[config.mk]
export PLATFORM = ihp-sg13g2
export DESIGN_NAME = ro_puf_engine
export DESIGN_NICKNAME = d
export VERILOG_FILES = /design/src/rtl/ro_puf_pkg.sv /design/src/rtl/ro_edge_counter.sv /design/src/rtl/ro_puf_engine.sv
export SDC_FILE = /design/constraint.sdc
export NUM_CORES = 1
export LEC_CHECK = 0
export BUFFER_PORTS_ARGS = -buffer_cell sg13g2_buf_4
export CAP_MARGIN = 40
export CORE_MARGIN = 20
export CORE_UTILIZATION = 50
export CTS_CLUSTER_SIZE = 4
export DETAILED_ROUTE_END_ITERATION = 16
export GPL_TIMING_DRIVEN = 0
export PLACE_DENSITY_LB_ADDON = 0.25
export SLEW_MARGIN = 20
export SYNTH_ARGS = -nofsm -noshare
export SYNTH_HDL_FRONTEND = slang
export SYNTH_SLANG_ARGS = --single-unit
[constraint.sdc]
create_clock -name clk -period 1.6 [get_ports clk]
set_input_delay 0.16 -clock clk [delete_from_list [all_inputs] [get_ports clk]]
set_output_delay 0.16 -clock clk [all_outputs]
set_load 0.02 [all_outputs]
[src/rtl/ro_puf_pkg.sv]
// Shared types and helpers for the ring-oscillator PUF measurement engine.
package ro_puf_pkg;

    typedef enum logic [2:0] {
        IDLE,
        SETTLE,
        COUNT,
        COMPARE,
        DONE
    } state_t;

    localparam int unsigned SETTLE_CYC = 3;

    // Oscillator index for base + offset, wrapping inside a power-of-two bank.
    function automatic int unsigned pair_index(input int unsigned base,
                                               input int unsigned offset,
                                               input int unsigned num_ro);
        return (base + offset) & (num_ro - 1);
    endfunction

endpackage

[src/rtl/ro_edge_counter.sv]
// Selects one oscillator, synchronises it into clk and counts its rising edges
// with a saturating counter.
module ro_edge_counter #(
    parameter int unsigned NUM_RO = 16,
    parameter int unsigned SEL_W  = 4,
    parameter int unsigned CNT_W  = 16
) (
    input  logic              clk,
    input  logic              rst_n,
    input  logic [NUM_RO-1:0] ro_in,
    input  logic [SEL_W-1:0]  sel,
    input  logic              clr,
    input  logic              en,
    output logic [CNT_W-1:0]  cnt
);

    logic sync_1;
    logic sync_2;
    logic prev;
    logic rise_c;

    assign rise_c = sync_2 & ~prev;

    // Two-flop synchroniser, edge-detect flop and saturating counter.
    always_ff @(posedge clk or negedge rst_n) begin
        if (!rst_n) begin
            sync_1 <= 1'b0;
            sync_2 <= 1'b0;
            prev   <= 1'b0;
            cnt    <= '0;
        end else begin
            sync_1 <= ro_in[sel];
            sync_2 <= sync_1;
            prev   <= sync_2;
            if (clr) begin
                cnt <= '0;
            end else if (en && rise_c && (cnt != {CNT_W{1'b1}})) begin
                cnt <= cnt + CNT_W'(1);
            end
        end
    end

endmodule

[src/rtl/ro_puf_engine.sv]
// Ring-oscillator PUF measurement controller: runs RESP_BITS pairwise frequency
// comparisons per challenge and reports a response word plus a tie mask.
module ro_puf_engine
    import ro_puf_pkg::*;
#(
    parameter int unsigned NUM_RO    = 16,
    parameter int unsigned SEL_W     = 4,
    parameter int unsigned CNT_W     = 16,
    parameter int unsigned WIN_W     = 12,
    parameter int unsigned RESP_BITS = 8
) (
    input  logic                 clk,
    input  logic                 rst_n,
    input  logic                 ena,
    input  logic                 start,
    input  logic [SEL_W-1:0]     challenge,
    input  logic [WIN_W-1:0]     win_len,
    input  logic [NUM_RO-1:0]    ro_in,
    output logic [NUM_RO-1:0]    ro_en,
    output logic                 busy,
    output logic [RESP_BITS-1:0] resp,
    output logic [RESP_BITS-1:0] tie_mask,
    output logic                 resp_valid
);

    localparam int unsigned K_W   = (RESP_BITS > 1) ? $clog2(RESP_BITS) : 1;
    localparam int unsigned SET_W = 2;

    state_t               state, state_d;
    logic [SEL_W-1:0]     base, base_d;
    logic [WIN_W-1:0]     win, win_d;
    logic [WIN_W-1:0]     win_cnt, win_cnt_d;
    logic [K_W-1:0]       k, k_d;
    logic [SET_W-1:0]     set_cnt, set_cnt_d;
    logic [RESP_BITS-1:0] resp_sh, resp_sh_d;
    logic [RESP_BITS-1:0] tie_sh, tie_sh_d;
    logic [RESP_BITS-1:0] resp_d, tie_mask_d;
    logic [NUM_RO-1:0]    ro_en_d;
    logic                 busy_d;
    logic                 resp_valid_d;

    logic [SEL_W-1:0]     sel_a_c, sel_b_c;
    logic                 cnt_clr_c, cnt_en_c;
    logic [CNT_W-1:0]     cnt_a, cnt_b;

    function automatic logic [SEL_W-1:0] osc_a(input logic [SEL_W-1:0] b,
                                               input logic [K_W-1:0]   kk);
        return SEL_W'(pair_index(32'(b), 32'(kk) << 1, NUM_RO));
    endfunction

    function automatic logic [SEL_W-1:0] osc_b(input logic [SEL_W-1:0] b,
                                               input logic [K_W-1:0]   kk);
        return SEL_W'(pair_index(32'(b), (32'(kk) << 1) + 32'd1, NUM_RO));
    endfunction

    function automatic logic [NUM_RO-1:0] pair_mask(input logic [SEL_W-1:0] b,
                                                    input logic [K_W-1:0]   kk);
        return (NUM_RO'(1) << osc_a(b, kk)) | (NUM_RO'(1) << osc_b(b, kk));
    endfunction

    assign sel_a_c   = osc_a(base, k);
    assign sel_b_c   = osc_b(base, k);
    assign cnt_clr_c = (state == SETTLE);
    assign cnt_en_c  = (state == COUNT);

    ro_edge_counter #(.NUM_RO(NUM_RO), .SEL_W(SEL_W), .CNT_W(CNT_W)) u_cnt_a (
        .clk   (clk),
        .rst_n (rst_n),
        .ro_in (ro_in),
        .sel   (sel_a_c),
        .clr   (cnt_clr_c),
        .en    (cnt_en_c),
        .cnt   (cnt_a)
    );

    ro_edge_counter #(.NUM_RO(NUM_RO), .SEL_W(SEL_W), .CNT_W(CNT_W)) u_cnt_b (
        .clk   (clk),
        .rst_n (rst_n),
        .ro_in (ro_in),
        .sel   (sel_b_c),
        .clr   (cnt_clr_c),
        .en    (cnt_en_c),
        .cnt   (cnt_b)
    );

    always_ff @(posedge clk or negedge rst_n) begin
        if (!rst_n) begin
            state      <= IDLE;
            base       <= '0;
            win        <= '0;
            win_cnt    <= '0;
            k          <= '0;
            set_cnt    <= '0;
            resp_sh    <= '0;
            tie_sh     <= '0;
            ro_en      <= '0;
            busy       <= 1'b0;
            resp       <= '0;
            tie_mask   <= '0;
            resp_valid <= 1'b0;
        end else begin
            state      <= state_d;
            base       <= base_d;
            win        <= win_d;
            win_cnt    <= win_cnt_d;
            k          <= k_d;
            set_cnt    <= set_cnt_d;
            resp_sh    <= resp_sh_d;
            tie_sh     <= tie_sh_d;
            ro_en      <= ro_en_d;
            busy       <= busy_d;
            resp       <= resp_d;
            tie_mask   <= tie_mask_d;
            resp_valid <= resp_valid_d;
        end
    end

    // Enables are loaded on entry to SETTLE so they are already valid while it runs.
    always_comb begin
        state_d      = state;
        base_d       = base;
        win_d        = win;
        win_cnt_d    = win_cnt;
        k_d          = k;
        set_cnt_d    = set_cnt;
        resp_sh_d    = resp_sh;
        tie_sh_d     = tie_sh;
        ro_en_d      = ro_en;
        busy_d       = busy;
        resp_d       = resp;
        tie_mask_d   = tie_mask;
        resp_valid_d = 1'b0;

        case (state)
            IDLE: begin
                if (start && ena) begin
                    state_d   = SETTLE;
                    base_d    = challenge;
                    win_d     = (win_len == '0) ? WIN_W'(1) : win_len;
                    k_d       = '0;
                    set_cnt_d = '0;
                    busy_d    = 1'b1;
                    ro_en_d   = pair_mask(challenge, '0);
                end
            end
            SETTLE: begin
                if (set_cnt == SET_W'(SETTLE_CYC - 1)) begin
                    state_d   = COUNT;
                    win_cnt_d = '0;
                end else begin
                    set_cnt_d = set_cnt + SET_W'(1);
                end
            end
            COUNT: begin
                if (win_cnt == win - WIN_W'(1)) begin
                    state_d = COMPARE;
                    ro_en_d = '0;
                end else begin
                    win_cnt_d = win_cnt + WIN_W'(1);
                end
            end
            COMPARE: begin
                resp_sh_d[k] = (cnt_a > cnt_b);
                tie_sh_d[k]  = (cnt_a == cnt_b);
                if (k == K_W'(RESP_BITS - 1)) begin
                    state_d      = DONE;
                    resp_d       = resp_sh_d;
                    tie_mask_d   = tie_sh_d;
                    resp_valid_d = 1'b1;
                    busy_d       = 1'b0;
                end else begin
                    state_d   = SETTLE;
                    k_d       = k + K_W'(1);
                    set_cnt_d = '0;
                    ro_en_d   = pair_mask(base, k + K_W'(1));
                end
            end
            DONE: begin
                state_d = IDLE;
            end
            default: begin
                state_d = IDLE;
            end
        endcase

        // Dropping ena abandons the run without touching the published result.
        if ((state != IDLE) && !ena) begin
            state_d      = IDLE;
            ro_en_d      = '0;
            busy_d       = 1'b0;
            resp_valid_d = 1'b0;
            resp_d       = resp;
            tie_mask_d   = tie_mask;
        end
    end

endmodule

==> results of run 1 <==
final cells by class:
type	count	share of cell area
inverter	27	0.00899
clock inverter	6	0.00195
timing repair buffer	168	0.118
clock buffer	49	0.0898
sequential	122	0.358
buffer	60	0.0276
multi-input combinational	594	0.396
synthesized netlist by cell type (all sizes together):
master	number
nand3b	8
nor2b	19
or4	2
o21ai	72
or2	8
nand2	51
nand4	11
a221oi	5
a21oi	38
or3	2
a21o	19
nor3	23
nor4	22
and3	5
a22oi	14
nor2	81
xnor2	35
and2	16
xor2	27
nand2b	37
nand3	39
buf	74
inv	27
dfrbpq	122
mux4	10
mux2	44
and4	6
registers in the layout, summed over array words and instances, names as in the netlist:
register / cells
u_cnt_a.sync_2: 1
ro_en: 16
state: 3
set_cnt: 2
u_cnt_b.sync_2: 1
u_cnt_a.prev: 1
win_cnt: 12
u_cnt_a.sync_1: 1
k: 3
resp_sh: 7
u_cnt_a.cnt: 16
u_cnt_b.cnt: 16
tie_sh: 7
resp: 8
resp_valid: 1
win: 12
base: 4
tie_mask: 8
busy: 1
u_cnt_b.prev: 1
u_cnt_b.sync_1: 1
power groups by stage:
| stage | Sequential, uW | Combinational [uW] | Clock [uW] |
|---|---|---|---|
| after floorplan | 4900 | 1870 | 0 |
| final | 4900 | 2760 | 4120 |
| after detailed placement | 4910 | 2580 | 0 |
| after CTS | 4890 | 2780 | 4160 |
| after global placement | 4910 | 2440 | 0 |
| after global routing | 4940 | 2970 | 4310 |
worst max path at each step:
stage | from | to | depth (start not counted)
floorplan | win[1] | win_cnt[0] | 10
global placement | win[1] | ro_en[8] | 9
detailed placement | win[1] | ro_en[10] | 10
CTS | win[2] | ro_en[12] | 12
global route | win[1] | win_cnt[11] | 10
finish | win[1] | win_cnt[11] | 10
critical path, stage by stage, from the launching register on:
cell      delay [ns]
dfrbpq_2        0.20
nor4_2          0.17
buf_2           0.15
nand3_1         0.10
mux2_1          0.17
or3_1           0.18
buf_2           0.09
nor4_2          0.21
buf_2           0.15
o21ai_1         0.07
o21ai_1         0.05
per-layer routing:
layer	part of all wire	wire [um]	global-route usage	vias up
Metal1	-	-	-	3335
Metal2	0.52	13800	0.215	2941
Metal3	0.44	11500	0.132	191
Metal4	0.040	1060	0.00170	0
Metal5	0	0	0	-
metrics by stage:
step / setup WS [ns] / hold slack [ns]
after floorplan: 0.0168 / 0.184
after global placement: -0.277 / 0.187
after detailed placement: -0.421 / 0.187
after CTS: -0.0647 / 0.0217
after global routing: -0.145 / 0.0385
final: -0.0643 / 0.0348
placed cells by master, fill, tap and decap left out, drive strengths merged:
cell	count
buf	266
nand3b	8
dlygate4sd3	11
nor2	81
nand2	51
or2	8
dfrbpq	122
nand3	39
o21ai	72
and4	6
mux2	44
or3	2
a21o	19
nand2b	37
and3	5
a21oi	38
xnor2	35
and2	16
a22oi	14
nand4	11
a221oi	5
nor3	23
xor2	27
mux4	10
nor2b	19
nor4	22
inv	33
or4	2
logic make-up after synthesis:
family	Yosys count
AO/OA/AOI/OAI	148
buffers and inverters	101
multiplexers	54
flip-flops	122
XOR/XNOR	62
AND/OR/NAND/NOR	330
repair_timing:
item | CTS | global route
resized for setup | 49 | 26
setup buffers | 22 | 16
setup endpoints to repair | 98 | 84
pin swaps | 31 | 23
hold buffers | 11 | 0
endpoints found under the hold margin | 11 | 0
==> impl_results.md, run 1 <==
- RR Startpoint: win[1]
- Max clock buf depth: 3
- Beginning of the worst hold path: ena
- Min-delay worst type: in -> reg
- Share of the synthesized area in the top cell type: 0.450
- Post-synth top area cell: dfrbpq_1
- Placed cell areas: 14,600 um^2
- Critical Path Start Type: flop
- Slew @ Worst Pin: roughly 0.39 ns
- Filler cells: 1,235
- Mux share of post-synthesis cell area: 0.0890
- Total GRT Usage: 0.0849
- Compound-Gate Fraction of Synth Area: 0.110
- Sw Ratio: 0.231
- FF-to-FF setup slack: -0.06 ns
- DRT iter0 DRCs: about 320
- Setup ws final: -0.0643 ns
- Synth Register Bits: 122
- Initial DRT Pass Iterations: 4
- Fmax: 601 MHz
- Tcrit/Tclk final: 1.04
- RePlAce Congestion: 0.531
- Max-fanout violation count: 1
- Starting Density: 0.514
- Initial antenna violation count: 0
- Crit-path max FO: 6
- H-tree levels: 5
- Vias per cell: 6.30
- Final setup vio count: 11
- Die Area: between 40,000 and 50,000 um^2
- Post-synthesis xor/xnor area fraction: 0.0678
- Dpl hpwl: around 20,000 um
- Vias in the first global route: 6,549
- Final worst clock skew: 0.00677 ns
- Die width: ~200 um
- LEAKAGE: around 0.70 uW
- CTS tree: done
- Core Rows: 42
- Mapped Avg Cell Area: 16.2 um^2
- Post-synthesis cell type count: 36
- Final Cell Area: about 17,000 um^2
- Layout area overhead: 26.2%
- Hold path cells: 3
- WP data arrival: approximately 1.9 ns
- Worst skew pair latency: around 0.37 ns
- Diode count: 0
- Area of the multi-input gates: 6640 um^2
- IO Pins: 70
- NumNets Final: 1,058
- Worst EP required: 1.83 ns
- NetSw: 2720 uW
- Area contributors post-synth: dfrbpq_1, mux2_1, o21ai_1
- Avg WL per Cell: ~26 um
- Synthesized Nets: 853
- Antenna Nets Post-Route: 0
- R2R cell count: 10
- Root Buffer: buf_8
- Final WL: 26,400 um
- Worst Setup End Kind: flop
- Clk slew on worst S/H paths: about 0.020 ns
- Failing checks: max-fanout violations, negative setup slack
- # DRC: 0
- Clock power share: 0.350
- Register area: approximately 6000 um^2
- RSZ-0062 raised after global routing: yes
- Core area: 25,800 um^2
- Power, Total: between 10,000 and 15,000 uW
- Minimum clock period: 1.66 ns
- Rel. slew slack: 0.846
- Fraction of the mapped netlist area in simple logic gates: 0.224
- Pint: 9060 uW
- Synth Cell Area: between 10,000 and 15,000 um^2
- Share of cells above drive strength 1: 0.192
- Pins Over Slew Limit: 0
- Hold path endpoint: state[1]
- Main combinational cell family by area after synthesis: simple AND/OR/NAND/NOR gates
- # Taps: 0
- Gr ovfl total: 0
- Cells after Synth: 817
- Clock buffer count from CTS: 49
- Placed Cells: 936
- Critical path type: reg -> reg
- Worst vdd ir: 0.0121 V
- Critical R2R Capture: win_cnt[11]
- Final setup TNS: -0.489 ns
- Chip height: 203 um
- Largest net degree at the start of global routing: 17
- Status: finished with violations
- Hold Fails Final Rpt: 0
- Synth warn: 1
- Port Buf Inserts: 65
- Via count: 6,467
- First-pass GRT wire length: about 42,000 um
- Max_cap viols: 0
- Power density cells: approximately 700 nW/um^2
- Logic pwr share: 0.234
- Fin cells: 1,026
- Sequential Power Share: 0.416
- Register area share after synthesis: 0.450
- Post-layout util: 0.648
- CTS Sinks: 122
Power figures use the tool's default switching activity.
==> run 2, diff against run 1 <==
Settings changed: CAP_MARGIN 40 to 20, SYNTH_HIERARCHICAL set to 1.
==> run 2 against run 1 <==
  * The flow still finishes with violations (max-fanout violations, negative setup slack)
  * Sequential share of layout area fell by 0.66 points
  * Clock power barely moved
  * Count of clock-buffer cells in the layout did not move
  * Utilization rose by 1.0 points
  * Combinational power rose by 31%
  * Via count rose by 3.4%
  * Global-route usage rose by 0.18 points
  * Clock skew rose by 0.0018 ns
  * Critical endpoint is now ro_en[6]
==> impl_results.md, run 2 <==
- FF-to-FF setup slack: -0.12 ns (was -0.06 ns)
- Crit-path max FO: 8 (was 6)
- Worst Setup End Kind: flop (unchanged)
- RR Startpoint: win[0] (was win[1])
- Placed cell areas: 14,700 um^2 (was 14,600 um^2)
- Synth warn: 5 (was 1)
- Compound-Gate Fraction of Synth Area: 0.123 (was 0.110)
- NumNets Final: 1,079 (was 1,058)
- Grt Metal4 use: 0 (was 0.00170)
- Hold Fails Final Rpt: 0 (unchanged)
- Synthesized Nets: 862 (was 853)
- Post-synthesis xor/xnor area fraction: 0.0368 (was 0.0678)
- Ys flop type: dfrbpq_1 (unchanged)
- Sw Ratio: 0.244 (was 0.231)
- # DRC: 0 (unchanged)
- Pint: 9770 uW (was 9060 uW)
- Rel. slew slack: 0.851 (was 0.846)
- Clk slew on worst S/H paths: 0.02 ns (about the same)
- Post-synthesis cell type count: 37 (was 36)
- Die width: 204 um (was 203 um)
- Tcrit/Tclk final: 1.07 (was 1.04)
- Largest net degree at the start of global routing: 17 (unchanged)
- Commonest non-fill, non-tap cells in the layout: dfrbpq_1, buf_1, buf_4 (was dfrbpq_1, buf_1, nor2_1)
- Layout area overhead: 27.4% (was 26.2%)
- Vias in the first global route: 6,839 (was 6,549)
- RSZ-0062 raised after global routing: yes (unchanged)
- WP data arrival: 1.96 ns (was 1.89 ns)
- CTS tree: done (unchanged)
- Slew @ Worst Pin: 0.374 ns (was 0.387 ns)
- NetSw: 3160 uW (was 2720 uW)
- Port Buf Inserts: 66 (was 65)
- Power density cells: 757 nW/um^2 (was 703 nW/um^2)
- Beginning of the worst hold path: win_len[0] (was ena)
- Final setup TNS: -2.13 ns (was -0.489 ns)
- Hold path cells: 3 (unchanged)
- Most used routing layer: Metal2 (unchanged)
- IO Pins: 70 (unchanged)
- Commonest cells post-synth: dfrbpq_1, o21ai_1, inv_1 (was dfrbpq_1, nor2_1, o21ai_1)
- Critical path type: reg -> reg (unchanged)
- Fraction of the mapped netlist area in simple logic gates: 0.227 (was 0.224)
- Worst EP required: 1.85 ns (was 1.83 ns)
- Clock power share: 0.321 (was 0.350)
- Status: finished with violations (unchanged)
- Cells after Synth: 826 (was 817)
- Hold path endpoint: win[0] (was state[1])
- Worst vdd ir: 0.0130 V (was 0.0121 V)
- Critical R2R Capture: ro_en[6] (was win_cnt[11])
- Sequential Power Share: 0.399 (was 0.416)
- Most common cell after layout, fill and taps aside: dfrbpq_1 (unchanged)
- Area contributors post-synth: dfrbpq_1, mux2_1, o21ai_1 (unchanged)
- DRT iter0 DRCs: 355 (was 324)
- Post-synth top area cell: dfrbpq_1 (unchanged)
- Register area: 5990 um^2 (about the same)
- Clock buffer count from CTS: 49 (unchanged)
- Minimum clock period: 1.72 ns (was 1.66 ns)
- Power, Total: 12,900 uW (was 11,800 uW)
- Final WL: 27,000 um (was 26,400 um)
- RePlAce Congestion: 0.544 (was 0.531)
- Antenna Nets Post-Route: 0 (unchanged)
- Sequence of cells on the critical path: or4_1 -> buf_8 -> nor3_2 -> buf_1 -> nand4_1 -> nand4_1 -> and4_1 -> o21ai_1 -> buf_8 -> buf_16 -> buf_16 -> mux2_1 (was nor4_2 -> buf_2 -> nand3_1 -> mux2_1 -> or3_1 -> buf_2 -> nor4_2 -> buf_2 -> o21ai_1 -> o21ai_1)
- Setup ws final: -0.117 ns (was -0.0643 ns)
- Placed Cells: 943 (was 936)
- Main combinational cell family by area after synthesis: simple AND/OR/NAND/NOR gates (unchanged)
- Chip height: 204 um (was 203 um)
- Share of the synthesized area in the top cell type: 0.446 (was 0.450)
- Pins Over Slew Limit: 0 (unchanged)
- LEAKAGE: 0.686 uW (was 0.699 uW)
- Synth Cell Area: 13,400 um^2 (was 13,300 um^2)
- Diode count: 0 (unchanged)
- Initial DRT Pass Iterations: 5 (was 4)
- Min-delay worst type: in -> reg (unchanged)
- Critical Path Start Type: flop (unchanged)
- Root Buffer: buf_8 (unchanged)
- Max clock buf depth: 3 (unchanged)
- Metal3 Track Usage GR: 0.142 (was 0.132)
- Top Registers: ro_en: 16 flops, u_cnt_a/cnt: 16 flops, u_cnt_b/cnt: 16 flops (was ro_en: 16 flops, u_cnt_a.cnt: 16 flops, u_cnt_b.cnt: 16 flops)
- First-pass GRT wire length: 43,200 um (was 41,900 um)
- CTS Sinks: 122 (unchanged)
- Die Area: 41,500 um^2 (was 41,200 um^2)
- Slowest stage delay, CP: 0.23 ns (was 0.21 ns)
- Fin cells: 1,047 (was 1,026)
- WP buf/inv: 5 (was 3)
- Gr ovfl total: 0 (unchanged)
- Dpl hpwl: 19,200 um (was 19,600 um)
- Area of the multi-input gates: 6680 um^2 (was 6640 um^2)
- H-tree levels: 5 (unchanged)
- Via count: 6,688 (was 6,467)
- Final worst clock skew: 0.00860 ns (was 0.00677 ns)
- Final Cell Area: 17,100 um^2 (was 16,800 um^2)
- Share of cells above drive strength 1: 0.192 (about the same)
- CP top delay family: simple AND/OR/NAND/NOR gates (unchanged)
- Fmax: 582 MHz (was 601 MHz)
- Core area: 25,900 um^2 (was 25,800 um^2)
- Final setup vio count: 28 (was 11)
- Failing checks: max-fanout violations, negative setup slack (unchanged)
- R2R cell count: 12 (was 10)
- Mux share of post-synthesis cell area: 0.105 (was 0.0890)
- # Taps: 0 (unchanged)
- Starting Density: 0.517 (was 0.514)
- Register area share after synthesis: 0.446 (was 0.450)
- Max-fanout violation count: 1 (unchanged)
- Synth Register Bits: 122 (unchanged)
- Vias per cell: 6.39 (was 6.30)
- Worst skew pair latency: 0.37 ns (about the same)
- Logic pwr share: 0.280 (was 0.234)
- Initial antenna violation count: 0 (unchanged)
- Max_cap viols: 0 (unchanged)
- Slowest cell on crit path: or4_1 (was nor4_2)
- Mapped Avg Cell Area: 16.2 um^2 (about the same)
- Total GRT Usage: 0.0867 (was 0.0849)
- Cell with the most instances after synthesis: dfrbpq_1 (unchanged)
- Filler cells: 1,242 (was 1,235)
- Core Rows: 42 (unchanged)
- Metal2 Track Usage GR: 0.212 (was 0.215)
- Avg WL per Cell: 25.8 um (about the same)
[run 2: worst max path at each step]
stage                         from         endpoint  depth (start not counted)
after global routing        win[0]         ro_en[6]                         12
after CTS                   win[2]         ro_en[9]                         13
after detailed placement    win[1]         ro_en[9]                         12
after global placement    state[1]  u_cnt_a/cnt[11]                         11
after floorplan           state[1]  u_cnt_b/cnt[10]                         12
final                       win[0]         ro_en[6]                         12
[run 2: timing repair]
action                                 CTS  global route
hold buffers                            14             0
setup endpoints to repair               75            81
setup buffers                           27            19
pin swaps                               20            32
endpoints found under the hold margin   15             0
gates resized for setup                 40            34
[run 2: per-stage QoR]
| step | setup slack [ns] | util | hold slack, ns |
|---|---|---|---|
| floorplan | 0.0198 | - | 0.184 |
| global placement | -0.240 | 0.555 | 0.185 |
| detailed placement | -0.326 | 0.569 | 0.184 |
| CTS | -0.153 | 0.650 | 0.0140 |
| global route | -0.206 | 0.659 | 0.0280 |
| finish | -0.117 | 0.659 | 0.0361 |
[run 2: cells by family (layout without fill, tap and decap cells)]
group                     Yosys count  in the layout
buffers and inverters             110            331
DFF                               122            122
AOI/OAI and AO/OA                 165            165
and+or+nand+nor                   329            329
muxes                              66             66
xor gates and xnor gates           34             34
[run 2: routing by layer]
layer / up-vias / share of wire / routed length, um
Metal2: 3076 / 0.52 / 14200
Metal5: - / 0.00015 / 4
Metal1: 3456 / - / -
Metal3: 154 / 0.45 / 12200
Metal4: 2 / 0.026 / 700
[run 2: area by class of cell]
cell class | instances | area share
Buffer | 42 | 0.0271
Clock buffer | 49 | 0.0881
Inverter | 60 | 0.0196
Clock inverter | 6 | 0.00191
Timing Repair Buffer | 174 | 0.121
Sequential cell | 122 | 0.351
Multi-Input combinational cell | 594 | 0.391
[run 2: power groups by stage]
stage	Combinational [uW]	Sequential [uW]	Clock, uW
detailed placement	3220	5190	0
floorplan	2300	5200	0
CTS	3460	5150	4170
global placement	3070	5170	0
finish	3620	5160	4150
global route	3900	5200	4320
[run 2: worst register-to-register path: stages, from the launching register on]
cell      delay, ns
dfrbpq_2       0.18
or4_1          0.23
buf_8          0.10
nor3_2         0.12
buf_1          0.10
nand4_1        0.10
nand4_1        0.07
and4_1         0.20
o21ai_1        0.12
buf_8          0.11
buf_16         0.07
buf_16         0.07
mux2_1         0.13
==> run 3, diff against run 2 <==
Settings changed: TNS_END_PERCENT set to 10.
==> run 3 against run 2 <==
  * The run still ends with max-fanout violations, negative setup slack unresolved
  * Global-route usage is essentially flat
  * First-iteration DRC count shrank 14%
  * Non-clock buffer count shrank 13
  * Setup slack gained 0.0045 ns
  * Cell count shrank 1.2%
  * Register-to-register slack is essentially flat
  * Utilization shrank 0.17 points
  * Via count shrank 1.8%
  * Sequential power is essentially flat
  * Sequential share of layout area grew 0.090 points
==> impl_results.md, run 3 (synthesized netlist as in run 2, its figures left out) <==
- CP top delay family: simple AND/OR/NAND/NOR gates (unchanged)
- Final Cell Area: 17,000 um^2 (was 17,100 um^2)
- Worst vdd ir: 0.0132 V (was 0.0130 V)
- Largest net degree at the start of global routing: 17 (unchanged)
- Fmax: 584 MHz (was 582 MHz)
- H-tree levels: 5 (unchanged)
- Root Buffer: buf_8 (unchanged)
- Fin cells: 1,034 (was 1,047)
- Worst EP required: 1.85 ns (about the same)
- Starting Density: 0.517 (unchanged)
- Top Registers: ro_en: 16 flops, u_cnt_a/cnt: 16 flops, u_cnt_b/cnt: 16 flops (unchanged)
- Layout area overhead: 27.0% (was 27.4%)
- Hold Fails Final Rpt: 0 (unchanged)
- Pre-CTS setup slack: -0.326 ns (unchanged)
- Final setup TNS: -1.50 ns (was -2.13 ns)
- Wire length on Metal2: 14,100 um (was 14,200 um)
- Logic pwr share: 0.278 (was 0.280)
- Chip height: 204 um (unchanged)
- Critical Path Start Type: flop (unchanged)
- Vias per cell: 6.35 (was 6.39)
- Vias in the first global route: 6,832 (was 6,839)
- Hold path cells: 3 (unchanged)
- Max clock buf depth: 3 (unchanged)
- WL Metal4: 517 um (was 700 um)
- First-pass GRT wire length: 43,100 um (was 43,200 um)
- Pins Over Slew Limit: 0 (unchanged)
- NetSw: 3140 uW (was 3160 uW)
- Total GRT Usage: 0.0864 (was 0.0867)
- Dpl hpwl: 19,200 um (unchanged)
- Filler cells: 1,231 (was 1,242)
- Slowest stage delay, CP: 0.23 ns (about the same)
- Diode count: 0 (unchanged)
- Clock power share: 0.322 (was 0.321)
- NumNets Final: 1,066 (was 1,079)
- Avg WL per Cell: 25.8 um (about the same)
- Final setup vio count: 25 (was 28)
- Power density cells: 757 nW/um^2 (about the same)
- Max-fanout violation count: 1 (unchanged)
- WP buf/inv: 5 (unchanged)
- Gr ovfl total: 0 (unchanged)
- Rel. slew slack: 0.862 (was 0.851)
- Commonest non-fill, non-tap cells in the layout: dfrbpq_1, buf_4, buf_1 (was dfrbpq_1, buf_1, buf_4)
- Sequential Power Share: 0.400 (was 0.399)
- DRT iter0 DRCs: 304 (was 355)
- WP data arrival: 1.96 ns (about the same)
- Initial antenna violation count: 0 (unchanged)
- Core Rows: 42 (unchanged)
- Share of cells above drive strength 1: 0.198 (was 0.192)
- Worst skew pair latency: 0.37 ns (about the same)
- Worst path depth: 12 (unchanged)
- LEAKAGE: 0.691 uW (was 0.686 uW)
- Status: finished with violations (unchanged)
- R2R cell count: 12 (unchanged)
- Critical path type: reg -> reg (unchanged)
- Pint: 9750 uW (was 9770 uW)
- Metal3 wire len: 12,000 um (was 12,200 um)
- Max_cap viols: 0 (unchanged)
- Clk slew on worst S/H paths: 0.02 ns (about the same)
- Port Buf Inserts: 66 (unchanged)
- Die width: 204 um (unchanged)
- Setup ws final: -0.113 ns (was -0.117 ns)
- Placed cell areas: 14,700 um^2 (unchanged)
- Worst Setup End Kind: flop (unchanged)
- # Taps: 0 (unchanged)
- Min-delay worst type: in -> reg (unchanged)
- Slew @ Worst Pin: 0.346 ns (was 0.374 ns)
- Slowest cell on crit path: or4_1 (unchanged)
- Initial DRT Pass Iterations: 4 (was 5)
- # DRC: 0 (unchanged)
- Via count: 6,569 (was 6,688)
- Die Area: 41,500 um^2 (unchanged)
- Final worst clock skew: 0.00711 ns (was 0.00860 ns)
- Clock buffer count from CTS: 49 (unchanged)
- CTS Sinks: 122 (unchanged)
- RSZ-0062 raised after global routing: yes (unchanged)
- Sw Ratio: 0.244 (about the same)
- Sequence of cells on the critical path: or4_1 -> buf_8 -> nor3_2 -> buf_1 -> nand4_1 -> nand4_1 -> and4_2 -> o21ai_1 -> buf_8 -> buf_16 -> buf_16 -> mux2_1 (was or4_1 -> buf_8 -> nor3_2 -> buf_1 -> nand4_1 -> nand4_1 -> and4_1 -> o21ai_1 -> buf_8 -> buf_16 -> buf_16 -> mux2_1)
- IO Pins: 70 (unchanged)
- Most common cell after layout, fill and taps aside: dfrbpq_1 (unchanged)
- FF-to-FF setup slack: -0.11 ns (was -0.12 ns)
- Tcrit/Tclk final: 1.07 (about the same)
- Antenna Nets Post-Route: 0 (unchanged)
- Placed Cells: 943 (unchanged)
- Core area: 25,900 um^2 (unchanged)
- RePlAce Congestion: 0.544 (unchanged)
- Crit-path max FO: 8 (unchanged)
- Final WL: 26,700 um (was 27,000 um)
- Failing checks: max-fanout violations, negative setup slack (unchanged)
- Minimum clock period: 1.71 ns (was 1.72 ns)
- CTS tree: done (unchanged)
## run 3: timing repair
action	in CTS	in global routing
resized for setup	46	33
setup endpoints to repair	75	77
endpoints found under the hold margin	15	0
setup buffers	12	12
hold buffers	14	0
pin swaps	14	22
## run 3: final timing paths
kind | startpoint | to
min in group asynchronous | rst_n | u_cnt_b/cnt[7]
min | win_len[0] | win[0]
max in group asynchronous | rst_n | u_cnt_a/prev
max reg2reg | win[0] | ro_en[6]
min reg2reg | u_cnt_b/sync_1 | u_cnt_b/sync_2
max | win[0] | ro_en[6]
## run 3: metal layers
| metal | GRT usage | part of all wire |
|---|---|---|
| Metal2 | 0.211 | 0.53 |
| Metal4 | 0 | 0.019 |
| Metal3 | 0.142 | 0.45 |
| Metal5 | 0 | 0 |
## run 3: worst reg2reg max path, delay by kind of cell, from the launching register on
family / cells / stage delay, ns
and+or+nand+nor: 5 / 0.72
muxes: 1 / 0.13
AOI/OAI and AO/OA: 1 / 0.11
buffers and inverters: 5 / 0.45
DFF: 1 / 0.18
## run 3: power groups by stage
stage                     Combinational, uW  Sequential (uW)  Clock [uW]
after floorplan                        2300             5200           0
after global placement                 3070             5170           0
after detailed placement               3220             5190           0
after CTS                              3450             5150        4170
after global routing                   3860             5200        4330
final                                  3580             5160        4160
## run 3: layout make-up
class	count	area (um^2)	area share
flip-flops and latches	122	5990	0.352
clock inverters	6	32.7	0.00192
multi-input cells	594	6690	0.393
inverters	60	341	0.0200
plain buffers	48	550	0.0323
clock buffers	49	1500	0.0883
repair buffers	155	1920	0.113
## run 3: through the flow
| step | hold WS (ns) | utilization | power [uW] |
|---|---|---|---|
| global route | 0.0264 | 0.657 | 13400 |
| detailed placement | 0.184 | 0.569 | 8400 |
| finish | 0.0328 | 0.657 | 12900 |
| global placement | 0.185 | 0.555 | 8240 |
| floorplan | 0.184 | - | 7490 |
| CTS | 0.0140 | 0.650 | 12800 |
